[src/rtl/bp_update_scheduler.sv]
// rtl/bp_update_scheduler.sv - gselect predictor update scheduler
// Sweeps the PHT after reset, then queues resolved branches from two ports and drains one update per cycle.
module bp_update_scheduler #(
  parameter int DEPTH = 4,
  parameter int IDX_W = 8,
  parameter int CNT_W = 16
) (
  input  logic             clk,
  input  logic             rst,
  input  logic             req0_valid,
  output logic             req0_ready,
  input  logic [31:0]      req0_pc,
  input  logic [31:0]      req0_target,
  input  logic             req0_taken,
  input  logic             req0_pred_taken,
  input  logic [31:0]      req0_pred_target,
  input  logic             req1_valid,
  output logic             req1_ready,
  input  logic [31:0]      req1_pc,
  input  logic [31:0]      req1_target,
  input  logic             req1_taken,
  input  logic             req1_pred_taken,
  input  logic [31:0]      req1_pred_target,
  output logic             update,
  output logic [31:0]      branchPC,
  output logic [31:0]      resultPC,
  output logic             taken,
  output logic             mispredict,
  output logic             init_we,
  output logic [IDX_W-1:0] init_idx,
  output logic             busy,
  output logic [CNT_W-1:0] mispredict_cnt
);

  localparam int AW = $clog2(DEPTH);

  typedef enum logic {S_INIT, S_RUN} state_t;

  state_t           state_q, state_d;
  logic [IDX_W-1:0] init_idx_q, init_idx_d;
  logic             ptr_q, ptr_d;
  logic [AW:0]      count_q, count_d;
  logic [AW-1:0]    wr_q, wr_d, rd_q, rd_d;
  logic             update_q, update_d;
  logic             mispredict_q, mispredict_d;
  logic             taken_q, taken_d;
  logic [31:0]      branch_pc_q, branch_pc_d;
  logic [31:0]      result_pc_q, result_pc_d;
  logic [CNT_W-1:0] mcnt_q, mcnt_d;

  logic [31:0] fifo_pc_q     [DEPTH];
  logic [31:0] fifo_tgt_q    [DEPTH];
  logic [31:0] fifo_ptgt_q   [DEPTH];
  logic        fifo_taken_q  [DEPTH];
  logic        fifo_ptaken_q [DEPTH];

  logic        run, full, empty, grant0, grant1, push, pop, head_mp;
  logic [31:0] in_pc, in_tgt, in_ptgt;
  logic        in_taken, in_ptaken;

  always_comb begin
    run    = (state_q == S_RUN);
    full   = (count_q == (AW+1)'(DEPTH));
    empty  = (count_q == '0);
    // Pointer value 0 favours req0 when both ports are valid.
    grant0 = req0_valid & (!req1_valid | !ptr_q);
    grant1 = req1_valid & (!req0_valid |  ptr_q);
    req0_ready = run & !rst & !full & grant0;
    req1_ready = run & !rst & !full & grant1;
    push   = (req0_valid & req0_ready) | (req1_valid & req1_ready);
    pop    = run & !empty;

    in_pc     = req1_ready ? req1_pc          : req0_pc;
    in_tgt    = req1_ready ? req1_target      : req0_target;
    in_ptgt   = req1_ready ? req1_pred_target : req0_pred_target;
    in_taken  = req1_ready ? req1_taken       : req0_taken;
    in_ptaken = req1_ready ? req1_pred_taken  : req0_pred_taken;

    head_mp = (fifo_taken_q[rd_q] != fifo_ptaken_q[rd_q]) |
              (fifo_taken_q[rd_q] & (fifo_tgt_q[rd_q] != fifo_ptgt_q[rd_q]));
  end

  always_comb begin
    state_d      = state_q;
    init_idx_d   = init_idx_q;
    ptr_d        = ptr_q;
    count_d      = count_q;
    wr_d         = wr_q;
    rd_d         = rd_q;
    update_d     = 1'b0;
    mispredict_d = 1'b0;
    taken_d      = taken_q;
    branch_pc_d  = branch_pc_q;
    result_pc_d  = result_pc_q;
    mcnt_d       = mcnt_q;

    case (state_q)
      S_INIT: begin
        init_idx_d = init_idx_q + IDX_W'(1);
        if (init_idx_q == {IDX_W{1'b1}}) state_d = S_RUN;
      end
      default: state_d = S_RUN;
    endcase

    if (push) begin
      wr_d  = wr_q + AW'(1);
      ptr_d = req0_ready ? 1'b1 : 1'b0;
    end

    if (pop) begin
      rd_d         = rd_q + AW'(1);
      update_d     = 1'b1;
      mispredict_d = head_mp;
      taken_d      = fifo_taken_q[rd_q];
      branch_pc_d  = fifo_pc_q[rd_q];
      result_pc_d  = fifo_tgt_q[rd_q];
      if (head_mp && (mcnt_q != {CNT_W{1'b1}})) mcnt_d = mcnt_q + CNT_W'(1);
    end

    case ({push, pop})
      2'b10:   count_d = count_q + (AW+1)'(1);
      2'b01:   count_d = count_q - (AW+1)'(1);
      default: count_d = count_q;
    endcase
  end

  always_ff @(posedge clk or posedge rst) begin
    if (rst) begin
      state_q      <= S_INIT;
      init_idx_q   <= '0;
      ptr_q        <= 1'b0;
      count_q      <= '0;
      wr_q         <= '0;
      rd_q         <= '0;
      update_q     <= 1'b0;
      mispredict_q <= 1'b0;
      taken_q      <= 1'b0;
      branch_pc_q  <= '0;
      result_pc_q  <= '0;
      mcnt_q       <= '0;
    end else begin
      state_q      <= state_d;
      init_idx_q   <= init_idx_d;
      ptr_q        <= ptr_d;
      count_q      <= count_d;
      wr_q         <= wr_d;
      rd_q         <= rd_d;
      update_q     <= update_d;
      mispredict_q <= mispredict_d;
      taken_q      <= taken_d;
      branch_pc_q  <= branch_pc_d;
      result_pc_q  <= result_pc_d;
      mcnt_q       <= mcnt_d;
    end
  end

  // Payload storage needs no reset; occupancy is tracked by count_q.
  always_ff @(posedge clk) begin
    if (push) begin
      fifo_pc_q[wr_q]     <= in_pc;
      fifo_tgt_q[wr_q]    <= in_tgt;
      fifo_ptgt_q[wr_q]   <= in_ptgt;
      fifo_taken_q[wr_q]  <= in_taken;
      fifo_ptaken_q[wr_q] <= in_ptaken;
    end
  end

  assign update         = update_q;
  assign mispredict     = mispredict_q;
  assign taken          = taken_q;
  assign branchPC       = branch_pc_q;
  assign resultPC       = result_pc_q;
  assign init_we        = (state_q == S_INIT) & !rst;
  assign init_idx       = init_idx_q;
  assign busy           = (state_q == S_INIT) | !empty;
  assign mispredict_cnt = mcnt_q;

endmodule

[config.mk]
export PLATFORM = ihp-sg13g2
export DESIGN_NAME = bp_update_scheduler
export DESIGN_NICKNAME = d
export VERILOG_FILES = /design/src/rtl/bp_update_scheduler.sv
export SDC_FILE = /design/constraint.sdc
export NUM_CORES = 1
export LEC_CHECK = 0
export ABC_AREA = 1
export BUFFER_PORTS_ARGS = -buffer_cell sg13g2_buf_2
export CAP_MARGIN = 25
export CORE_MARGIN = 22
export CORE_UTILIZATION = 50
export DETAILED_ROUTE_END_ITERATION = 6
export PLACE_DENSITY = 0.79
export SYNTH_ARGS = -nofsm -noshare
export SYNTH_HDL_FRONTEND = slang
export SYNTH_SLANG_ARGS = --single-unit
[constraint.sdc]
create_clock -name clk -period 4.3 [get_ports clk]
set_clock_uncertainty 0.05 [all_clocks]
set_input_delay 0.645 -clock clk [delete_from_list [all_inputs] [get_ports clk]]
set_output_delay 0.645 -clock clk [all_outputs]
set_load 0.02 [all_outputs]
==> impl_metrics.toml, run 1 <==
[status]
status = "finished with violations"
violations = "fanout limit"

[yosys]
synth_area_um2 = 44500
synthTopCellsByArea = "dfrbpq_1 54%, mux2_1 17%, nand2_1 8.3%, o21ai_1 3.5%, a21oi_1 3.1%"
synth_area_leader_cell = "dfrbpq_1"
yosys_warnings = 1
ys_seq_area_frac = 0.542
synth_top_area_frac = 0.542
synth_cell_type_count = 25
syn_inst = 2468
syn_avg_cell_area_um2 = 18.0
synth_seq_cells = 492

[worst_hold_path]
min_to = "count_q[0]"
whs_path_depth = 1
hold_class = "reg2reg"
hp-start = "count_q[0]"

[die]
num_tap_cells = 0
row_count = 78
dieHeight_um = 342
coreArea_um2 = 87900
start_util = 0.506
dieArea_um2 = 117000
pin_count = 295
dieWidth_um = 342

[worst_setup_path]
critPathMaxFanout = 8
cp_cell_sequence = "buf_1 -> buf_1 -> buf_1 -> buf_1 -> nand2_1 -> nand3_1 -> nand2_1 -> xnor2_1 -> nand2_1 -> nor2_1 -> nand2_1 -> nor2b_1 -> nand3_1 -> nand3_1 -> buf_1 -> nand2_1 -> nand2_1"
critPathKind = "reg2reg"
r2r_cells = 17
cp_data_required_time_ns = 4.45
rrSetupSlack_ns = 1.33
critPathSlowestCell = "buf_1"
end_kind = "flop"
critical-path-top-delay-family = "simple AND/OR/NAND/NOR gates"
slowest_delay_ns = 0.28
worstSetupStartpointType = "flop"
arrival_ns = 3.13
reg2reg_to = "mispredict_cnt[14]"
cp.buffers_inverters = 5
reg2reg_from = "rd_q[0]"
cp_common_cell = "nand2_1"

[place]
place_ws_ns = 1.35
hpwl_um = 72800
gp_congestion = 0.546
placed_area_um2 = 50100
port_buffers = 294

[sta]
finalSetupViolations = 0
max_freq_mhz = 337
relSlewSlack = 0.802
fin_setup_tns_ns = 0
rsz0062_at_grt = "no"
hold_viol_final = 0
worst_pin_slew_ns = 0.495
drv_fanout = 1
timing.final.max_slew_violations = 0
fin_crit_sh = 0.691
min_period_ns = 2.97
fin_ws_ns = 1.33

[clock_network]
insertion_delay_ns = 0.32
cts_max_level = 4
cts_sinks = 492
clockRootBuffer = "buf_16"
post-cts-setup-buffers = 0
cts_resized = 0
clk_pin_slew_ns = 0.03
hold_buffers = 0
cts_buffers = 79
cts_buffer_depth = 3
cts_tree = "done"

[power]
p_per_area_nw_per_um2 = 193
p_sw_frac = 0.143
clkPwrFrac = 0.396
comb_power_share = 0.018
switchingPower_uw = 1480
power.internal_uw = 8880
seqPwrFrac = 0.586
p_leak_uw = 2.49
vdd_drop_max_mv = 5.40

[cells_and_area]
antenna_cells = 0
fin_nets = 3501
fin_area_um2 = 53700
drive_gt1_frac = 0.124
fin_util = 0.612
area_growth_pct = 20.8

[global_route]
track_usage = 0.101
antenna_found_initial = 0
overflow = 0
grt_max_degree = 17
grt_pass1_wl_um = 139000
first_global_vias = 19500

[drt]
drc_errors = 0
ant_nets = 0
routed_wl_um = 91400
routed_via_density = 5.67
vias = 18700
wl_per_cell_um = 27.7
drt_first_iter_violations = 953
drt-pass1-iter-count = 5

[flow_run]
maxCapViolCount = 0
## power by group through the flow
stage               sequential [uW]  combinational [uW]  clock [uW]
detailed placement             6130                 180           0
finish                         6080                 187        4100
floorplan                      6130                82.9           0
global placement               6130                 177           0
CTS                            6080                 180        4130
global route                   6080                 209        4290
## cell usage in the layout (no fill, tap or decap)
master / n
a21oi_1: 152
inv_1: 144
nor2_1: 154
xor2_1: 10
nor3_1: 4
nand2b_1: 4
buf_16: 81
inv_2: 2
mux2_1: 409
a21o_1: 32
buf_1: 225
nand3_1: 116
nor2b_1: 57
buf_2: 302
and2_1: 1
dfrbpq_1: 492
o21ai_1: 171
nor3_2: 3
nand2_1: 507
nand2_2: 21
nand4_1: 2
inv_4: 1
xnor2_1: 20
tiehi: 392
## cell families (layout without fill, tap and decap cells)
family,count (synthesis),after routing,share of synthesized area
AND/OR/NAND/NOR,869,869,0.152
flip-flops,492,492,0.542
multiplexers,409,409,0.167
AO/OA/AOI/OAI,355,355,0.0750
buffers and inverters,312,755,0.0549
XOR/XNOR,30,30,0.00979
other,1,392,0.000163
## routing by layer
| layer | vias to the layer above | track usage | wire length [um] |
|---|---|---|---|
| Metal1 | 9820 | - | - |
| Metal5 | - | 0 | 0 |
| Metal2 | 8448 | 0.260 | 50700 |
| Metal3 | 466 | 0.151 | 37500 |
| Metal4 | 0 | 0.00290 | 3180 |
## metrics by stage
stage               hold WS [ns]  instances  power (uW)
global placement           0.229       3220        6300
finish                     0.242       3302       10400
floorplan                  0.217       2859        6210
CTS                        0.240       3302       10400
global route               0.251       3302       10600
detailed placement         0.234       3220        6310
## area by class of cell
type / instances / area (um2)
fill: 4305 / 34100
multi-input combinational: 1663 / 17900
timing repair buffer: 527 / 4370
inverter: 146 / 798
sequential: 492 / 24100
tie: 392 / 2840
clock buffer: 81 / 3670
clock inverter: 1 / 10.9
## synth_stat cells
cell type    n
a21o_1      32
a21oi_1    152
and2_1       1
buf_1       84
buf_16       1
buf_2       49
buf_4       23
buf_8        9
dfrbpq_1   492
inv_1      144
inv_2        2
mux2_1     409
nand2_1    507
nand2_2     21
nand2b_1     4
nand3_1    116
nand4_1      2
nor2_1     154
nor2b_1     57
nor3_1       4
nor3_2       3
o21ai_1    171
tiehi        1
xnor2_1     20
xor2_1      10
## flip-flops by register name, indices dropped and copies added, names as in the netlist
name,flops
branchPC,32
count_q,3
fifo_pc_q,128
fifo_ptaken_q,4
fifo_ptgt_q,128
fifo_taken_q,4
fifo_tgt_q,128
init_idx,8
mispredict,1
mispredict_cnt,16
ptr_q,1
rd_q,2
resultPC,32
run,1
taken,1
update,1
wr_q,2
## worst max-delay path by stage
stage / from / end / slack [ns] / cells past startpoint
global route: rd_q[0] / mispredict_cnt[14] / 1.07 / 20
detailed placement: rd_q[0] / mispredict_cnt[14] / 1.35 / 17
floorplan: rst / req1_ready / 0.53 / 8
CTS: rd_q[0] / mispredict_cnt[14] / 1.34 / 17
global placement: rd_q[0] / mispredict_cnt[14] / 1.37 / 20
finish: rd_q[0] / mispredict_cnt[14] / 1.33 / 17
(Power assumes the default switching activity.)
==> inputs of run 2 (changes only) <==
--- a/config.mk
+++ b/config.mk
@@ -11,7 +11,7 @@
 export CORE_MARGIN = 22
 export CORE_UTILIZATION = 50
 export DETAILED_ROUTE_END_ITERATION = 6
-export PLACE_DENSITY = 0.79
+export PLACE_DENSITY = 0.82
 export SYNTH_ARGS = -nofsm -noshare
 export SYNTH_HDL_FRONTEND = slang
 export SYNTH_SLANG_ARGS = --single-unit
==> constraint.sdc (replaced) <==
create_clock -name clk -period 2.7 [get_ports clk]
set_clock_uncertainty 0.05 [all_clocks]
set_input_delay 0.405 -clock clk [delete_from_list [all_inputs] [get_ports clk]]
set_output_delay 0.405 -clock clk [all_outputs]
set_load 0.02 [all_outputs]
==> impl_metrics.toml, run 2 (same netlist as run 1, synthesis figures left out) <==
[status]
status = "finished with violations"
violations = "fanout limit"

[global_route]
first_global_vias = 19200
overflow = 0
antenna_found_initial = 1
grt_pass1_wl_um = 138000
grt_max_degree = 17
track_usage = 0.101

[drt]
routed_wl_um = 92100
drt_first_iter_violations = 929
drc_errors = 0
drt-pass1-iter-count = 7
metal4WireLength_um = 2390
wl_per_cell_um = 27.6
routed_via_density = 5.59
wl_metal3_um = 39500
maxUsedRoutingLayer = "Metal5"
wl_metal2_um = 50200
ant_nets = 0
vias = 18700

[cells_and_area]
final_cells = 3338
layout_commonest_cell = "nand2_1"
drive_gt1_frac = 0.136
fillers = 4296
fin_util = 0.619
antenna_cells = 0
area_growth_pct = 22.2
fin_nets = 3537
top_regs = "fifo_pc_q (128), fifo_ptgt_q (128), fifo_tgt_q (128)"
final_cell_mix = "507 x nand2_1, 492 x dfrbpq_1, 409 x mux2_1, 392 x tiehi, 319 x buf_2"

[sta]
rsz0062_at_grt = "no"
finalSetupViolations = 0
max_freq_mhz = 424
hold_viol_final = 0
worst_pin_slew_ns = 0.708
relSlewSlack = 0.718
fin_setup_tns_ns = 0
drv_fanout = 1
fin_crit_sh = 0.873
min_period_ns = 2.36
timing.final.max_slew_violations = 0
worst_hold_slack_ns = 0.238

[worst_setup_path]
reg2reg_from = "rd_q[0]"
arrival_ns = 2.51
cp_data_required_time_ns = 2.85
critPathMaxFanout = 8
end_kind = "flop"
rrSetupSlack_ns = 0.34
worstSetupStartpointType = "flop"
reg2reg_to = "mispredict_cnt[10]"
critPathKind = "reg2reg"
r2r_cells = 19

[flow_run]
maxCapViolCount = 0

[place]
hpwl_um = 72500
gp_congestion = 0.564
port_buffers = 294
placedCellCount = 3250

[clock_network]
clockRootBuffer = "buf_16"
cts_tree = "done"
clk_pin_slew_ns = 0.02
cts_max_level = 4
cts_buffer_depth = 3
cts_buffers = 79
insertion_delay_ns = 0.33
cts_sinks = 492

[die]
dieArea_um2 = 117000
row_count = 78
num_tap_cells = 0
start_util = 0.506
coreArea_um2 = 87900
dieWidth_um = 342
dieHeight_um = 342
pin_count = 295

[worst_hold_path]
min_to = "count_q[0]"
hold_class = "reg2reg"
whs_path_depth = 1
hp-start = "count_q[0]"

[power]
p_per_area_nw_per_um2 = 304
vdd_drop_max_mv = 9.14
p_leak_uw = 2.45
## run 2: cell types whose count changed in the layout (fill, tap and decap cells not counted), moves of 2 or more
cell     previous run  this run
buf_8               0        18
nor2b_1            57        55
buf_2             302       319
nor2b_2             0         2
buf_4               0         6
buf_1             225       220
## run 2: stage by stage
| step | setup slack (ns) | total power (uW) | instance area [um2] |
|---|---|---|---|
| 2_1_floorplan | 0.189 | 9890 | 47300 |
| 3_3_place_gp | 0.227 | 10000 | 50600 |
| 3_5_place_dp | 0.127 | 10000 | 50600 |
| 4_1_cts | 0.110 | 16500 | 54300 |
| 5_1_grt | 0.0683 | 16800 | 54400 |
| 6_report | 0.344 | 16500 | 54400 |
## run 2: timing repair
item                       CTS  global route
setup endpoints to repair    0            15
hold buffers                 0             0
setup buffers                0             6
gates resized for setup      0             2
## run 2: layout make-up
type / instances / area [um2] / area share
Clock inverter: 1 / 10.9 / 0.000200
Timing Repair Buffer: 563 / 5000 / 0.0920
Multi-Input combinational cell: 1663 / 17900 / 0.330
Clock buffer: 81 / 3670 / 0.0676
Inverter: 146 / 800 / 0.0147
Sequential cell: 492 / 24100 / 0.443
Tie cell: 392 / 2840 / 0.0523
## run 2: worst max-delay path by stage
stage	depth (start not counted)	from	slack (ns)	endpoint
after floorplan	8	rst	0.19	req1_ready
after global placement	17	rd_q[0]	0.23	mispredict_cnt[11]
after detailed placement	17	rd_q[0]	0.13	mispredict_cnt[10]
after CTS	17	rd_q[0]	0.11	mispredict_cnt[10]
after global routing	18	rd_q[0]	0.07	mispredict_cnt[5]
final	19	rd_q[0]	0.34	mispredict_cnt[10]
## run 2: where the power goes
group	switching [uW]	internal, uW	total, uW
Combinational	184	109	294
Sequential	0	9680	9680
Clock	2180	4360	6540
## run 2: critical path, cell delays in order, from the launching register on
cell and delay, ns:
dfrbpq_1 0.24, inv_2 0.13, buf_1 0.19, buf_1 0.21, nand2_1 0.11, nor2b_1 0.09, nor2_1 0.11, nand2_1 0.08
nand2_1 0.04, nand2_1 0.06, nor2_1 0.15, nand2_1 0.10, nor2_1 0.12, nand3_1 0.12, buf_4 0.11, nand3_1 0.06
buf_8 0.10, buf_8 0.08, nand2_1 0.06, nand2_1 0.03
## run 2: layer usage
layer | GRT usage | vias up
Metal1 | - | 9903
Metal3 | 0.157 | 373
Metal2 | 0.255 | 8388
Metal4 | 0.000544 | 4
Metal5 | 0 | -
==> inputs of run 3 (changes only) <==
--- a/config.mk
+++ b/config.mk
@@ -8,9 +8,11 @@
 export ABC_AREA = 1
 export BUFFER_PORTS_ARGS = -buffer_cell sg13g2_buf_2
 export CAP_MARGIN = 25
+export CORE_ASPECT_RATIO = 1.25
 export CORE_MARGIN = 22
 export CORE_UTILIZATION = 50
 export DETAILED_ROUTE_END_ITERATION = 6
+export MAX_ROUTING_LAYER = Metal4
 export PLACE_DENSITY = 0.82
 export SYNTH_ARGS = -nofsm -noshare
 export SYNTH_HDL_FRONTEND = slang
==> impl_metrics.toml, run 3 (same netlist as run 1, synthesis figures left out) <==
[worst_setup_path]
reg2reg_to = "mispredict_cnt[1]"
end_kind = "flop"
critPathKind = "reg2reg"
critPathMaxFanout = 8
reg2reg_from = "rd_q[0]"
worstSetupStartpointType = "flop"
cp_common_cell = "nand2_1"
rrSetupSlack_ns = 0.23
slowest_delay_ns = 0.25
arrival_ns = 2.62
cp_data_required_time_ns = 2.85
r2r_cells = 17
critPathSlowestCell = "dfrbpq_1"
cp_cell_sequence = "inv_2 -> buf_1 -> buf_1 -> nand2_1 -> nand3_1 -> nand2_1 -> xnor2_1 -> nand2_1 -> nor2_1 -> nand2_1 -> nor2_1 -> nand3_1 -> buf_4 -> nand3_1 -> buf_8 -> nand2_2 -> nand2_2"

[status]
status = "finished with violations"
violations = "fanout limit"

[drt]
wl_per_cell_um = 27.4
maxUsedRoutingLayer = "Metal4"
vias = 18700
wl_metal2_um = 47500
drt_first_iter_violations = 777
routed_via_density = 5.60
metal4WireLength_um = 2950
drt-pass1-iter-count = 4
wl_metal3_um = 41100
drc_errors = 0
routed_wl_um = 91600
ant_nets = 0

[power]
switchingPower_uw = 2370
p_sw_frac = 0.143
seqPwrFrac = 0.586
clkPwrFrac = 0.396
comb_power_share = 0.018
p_total_uw = 16500
p_per_area_nw_per_um2 = 305
power.internal_uw = 14100
vdd_drop_max_mv = 10.6
p_leak_uw = 2.50

[cells_and_area]
top_regs = "fifo_pc_q (128), fifo_ptgt_q (128), fifo_tgt_q (128)"
antenna_cells = 0
area_growth_pct = 21.8
final_cell_mix = "507 x nand2_1, 492 x dfrbpq_1, 409 x mux2_1, 392 x tiehi, 322 x buf_2"
fillers = 4372
fin_nets = 3540
layout_commonest_cell = "nand2_1"
drive_gt1_frac = 0.133
fin_area_um2 = 54200

[worst_hold_path]
hp-start = "count_q[0]"
whs_path_depth = 1
min_to = "count_q[0]"
hold_class = "reg2reg"

[clock_network]
clockRootBuffer = "buf_16"
insertion_delay_ns = 0.32
clk_pin_slew_ns = 0.02
hold_buffers = 0
cts_tree = "done"
cts_resized = 0
cts_sinks = 492
cts_max_level = 4
cts_buffer_depth = 3
cts_buffers = 79

[sta]
drv_fanout = 1
hold_viol_final = 0
relSlewSlack = 0.862
worst_pin_slew_ns = 0.346
fin_crit_sh = 0.915
timing.final.max_slew_violations = 0
fin_setup_tns_ns = 0
max_freq_mhz = 405
rsz0062_at_grt = "no"
fin_ws_ns = 0.230
finalSetupViolations = 0
min_period_ns = 2.47

[global_route]
grt_max_degree = 17
track_usage = 0.139
first_global_vias = 19200
antenna_found_initial = 0
grt_pass1_wl_um = 138000
overflow = 0

[place]
placed_area_um2 = 50500
hpwl_um = 71400
place_ws_ns = 0.0845
port_buffers = 294
gp_congestion = 0.724

[die]
dieArea_um2 = 117000
start_util = 0.502
dieWidth_um = 311
dieHeight_um = 378
coreArea_um2 = 88600
row_count = 88
pin_count = 295
num_tap_cells = 0

[flow_run]
maxCapViolCount = 0
==> run 3: cell types whose count changed in the layout (fill, tap and decap cells not counted) <==
cell / change
buf_8: -13
buf_4: +1
nor2b_1: +2
buf_1: +12
nor2b_2: -2
buf_2: +3
==> run 3: repair_timing <==
action                     CTS  global route
hold endpoints to repair     0             0
setup endpoints to repair    0            15
setup buffers                0             6
==> run 3: power by group through the flow <==
stage               combinational (uW)  clock [uW]  sequential [uW]
CTS                                283        6580             9680
finish                             292        6540             9680
global route                       326        6840             9680
floorplan                          132           0             9760
global placement                   277           0             9760
detailed placement                 281           0             9760
==> run 3: routing by layer <==
layer,track usage,vias up
Metal1,-,9910
Metal2,0.244,8413
Metal3,0.162,378
Metal4,0.00356,0
Metal5,-,-
==> run 3: how the worst max path moves through the flow <==
stage,from,endpoint,slack [ns],cells after the start
floorplan,rst,req1_ready,0.19,8
global placement,rd_q[0],mispredict_cnt[2],0.11,16
detailed placement,rd_q[0],mispredict_cnt[5],0.08,16
CTS,rd_q[0],mispredict_cnt[1],0.07,16
global route,rd_q[0],mispredict_cnt[1],0.05,19
finish,rd_q[0],mispredict_cnt[1],0.23,17
==> run 3: through the flow <==
stage / hold WS (ns) / cells / utilization
detailed placement: 0.233 / 3253 / 0.569
global route: 0.245 / 3341 / 0.612
global placement: 0.234 / 3253 / 0.569
CTS: 0.240 / 3335 / 0.611
finish: 0.238 / 3341 / 0.612
floorplan: 0.217 / 2859 / -
==> run 3: area by class of cell <==
type                       count  area (um2)  share of cell area
timing repair buffer         566        4820              0.0890
sequential                   492       24100               0.445
inverter                     146         800              0.0148
multi-input combinational   1663       17900               0.331
tie                          392        2840              0.0525
clock buffer                  81        3670              0.0678
clock inverter                 1        10.9            0.000201
==> run 3: worst max-delay path: cells and delay by family, from the launching register on <==
kind,cells,cell delay [ns]
buffers and inverters,5,0.79
DFF,1,0.25
and+or+nand+nor,11,1.08
xor gates and xnor gates,1,0.16
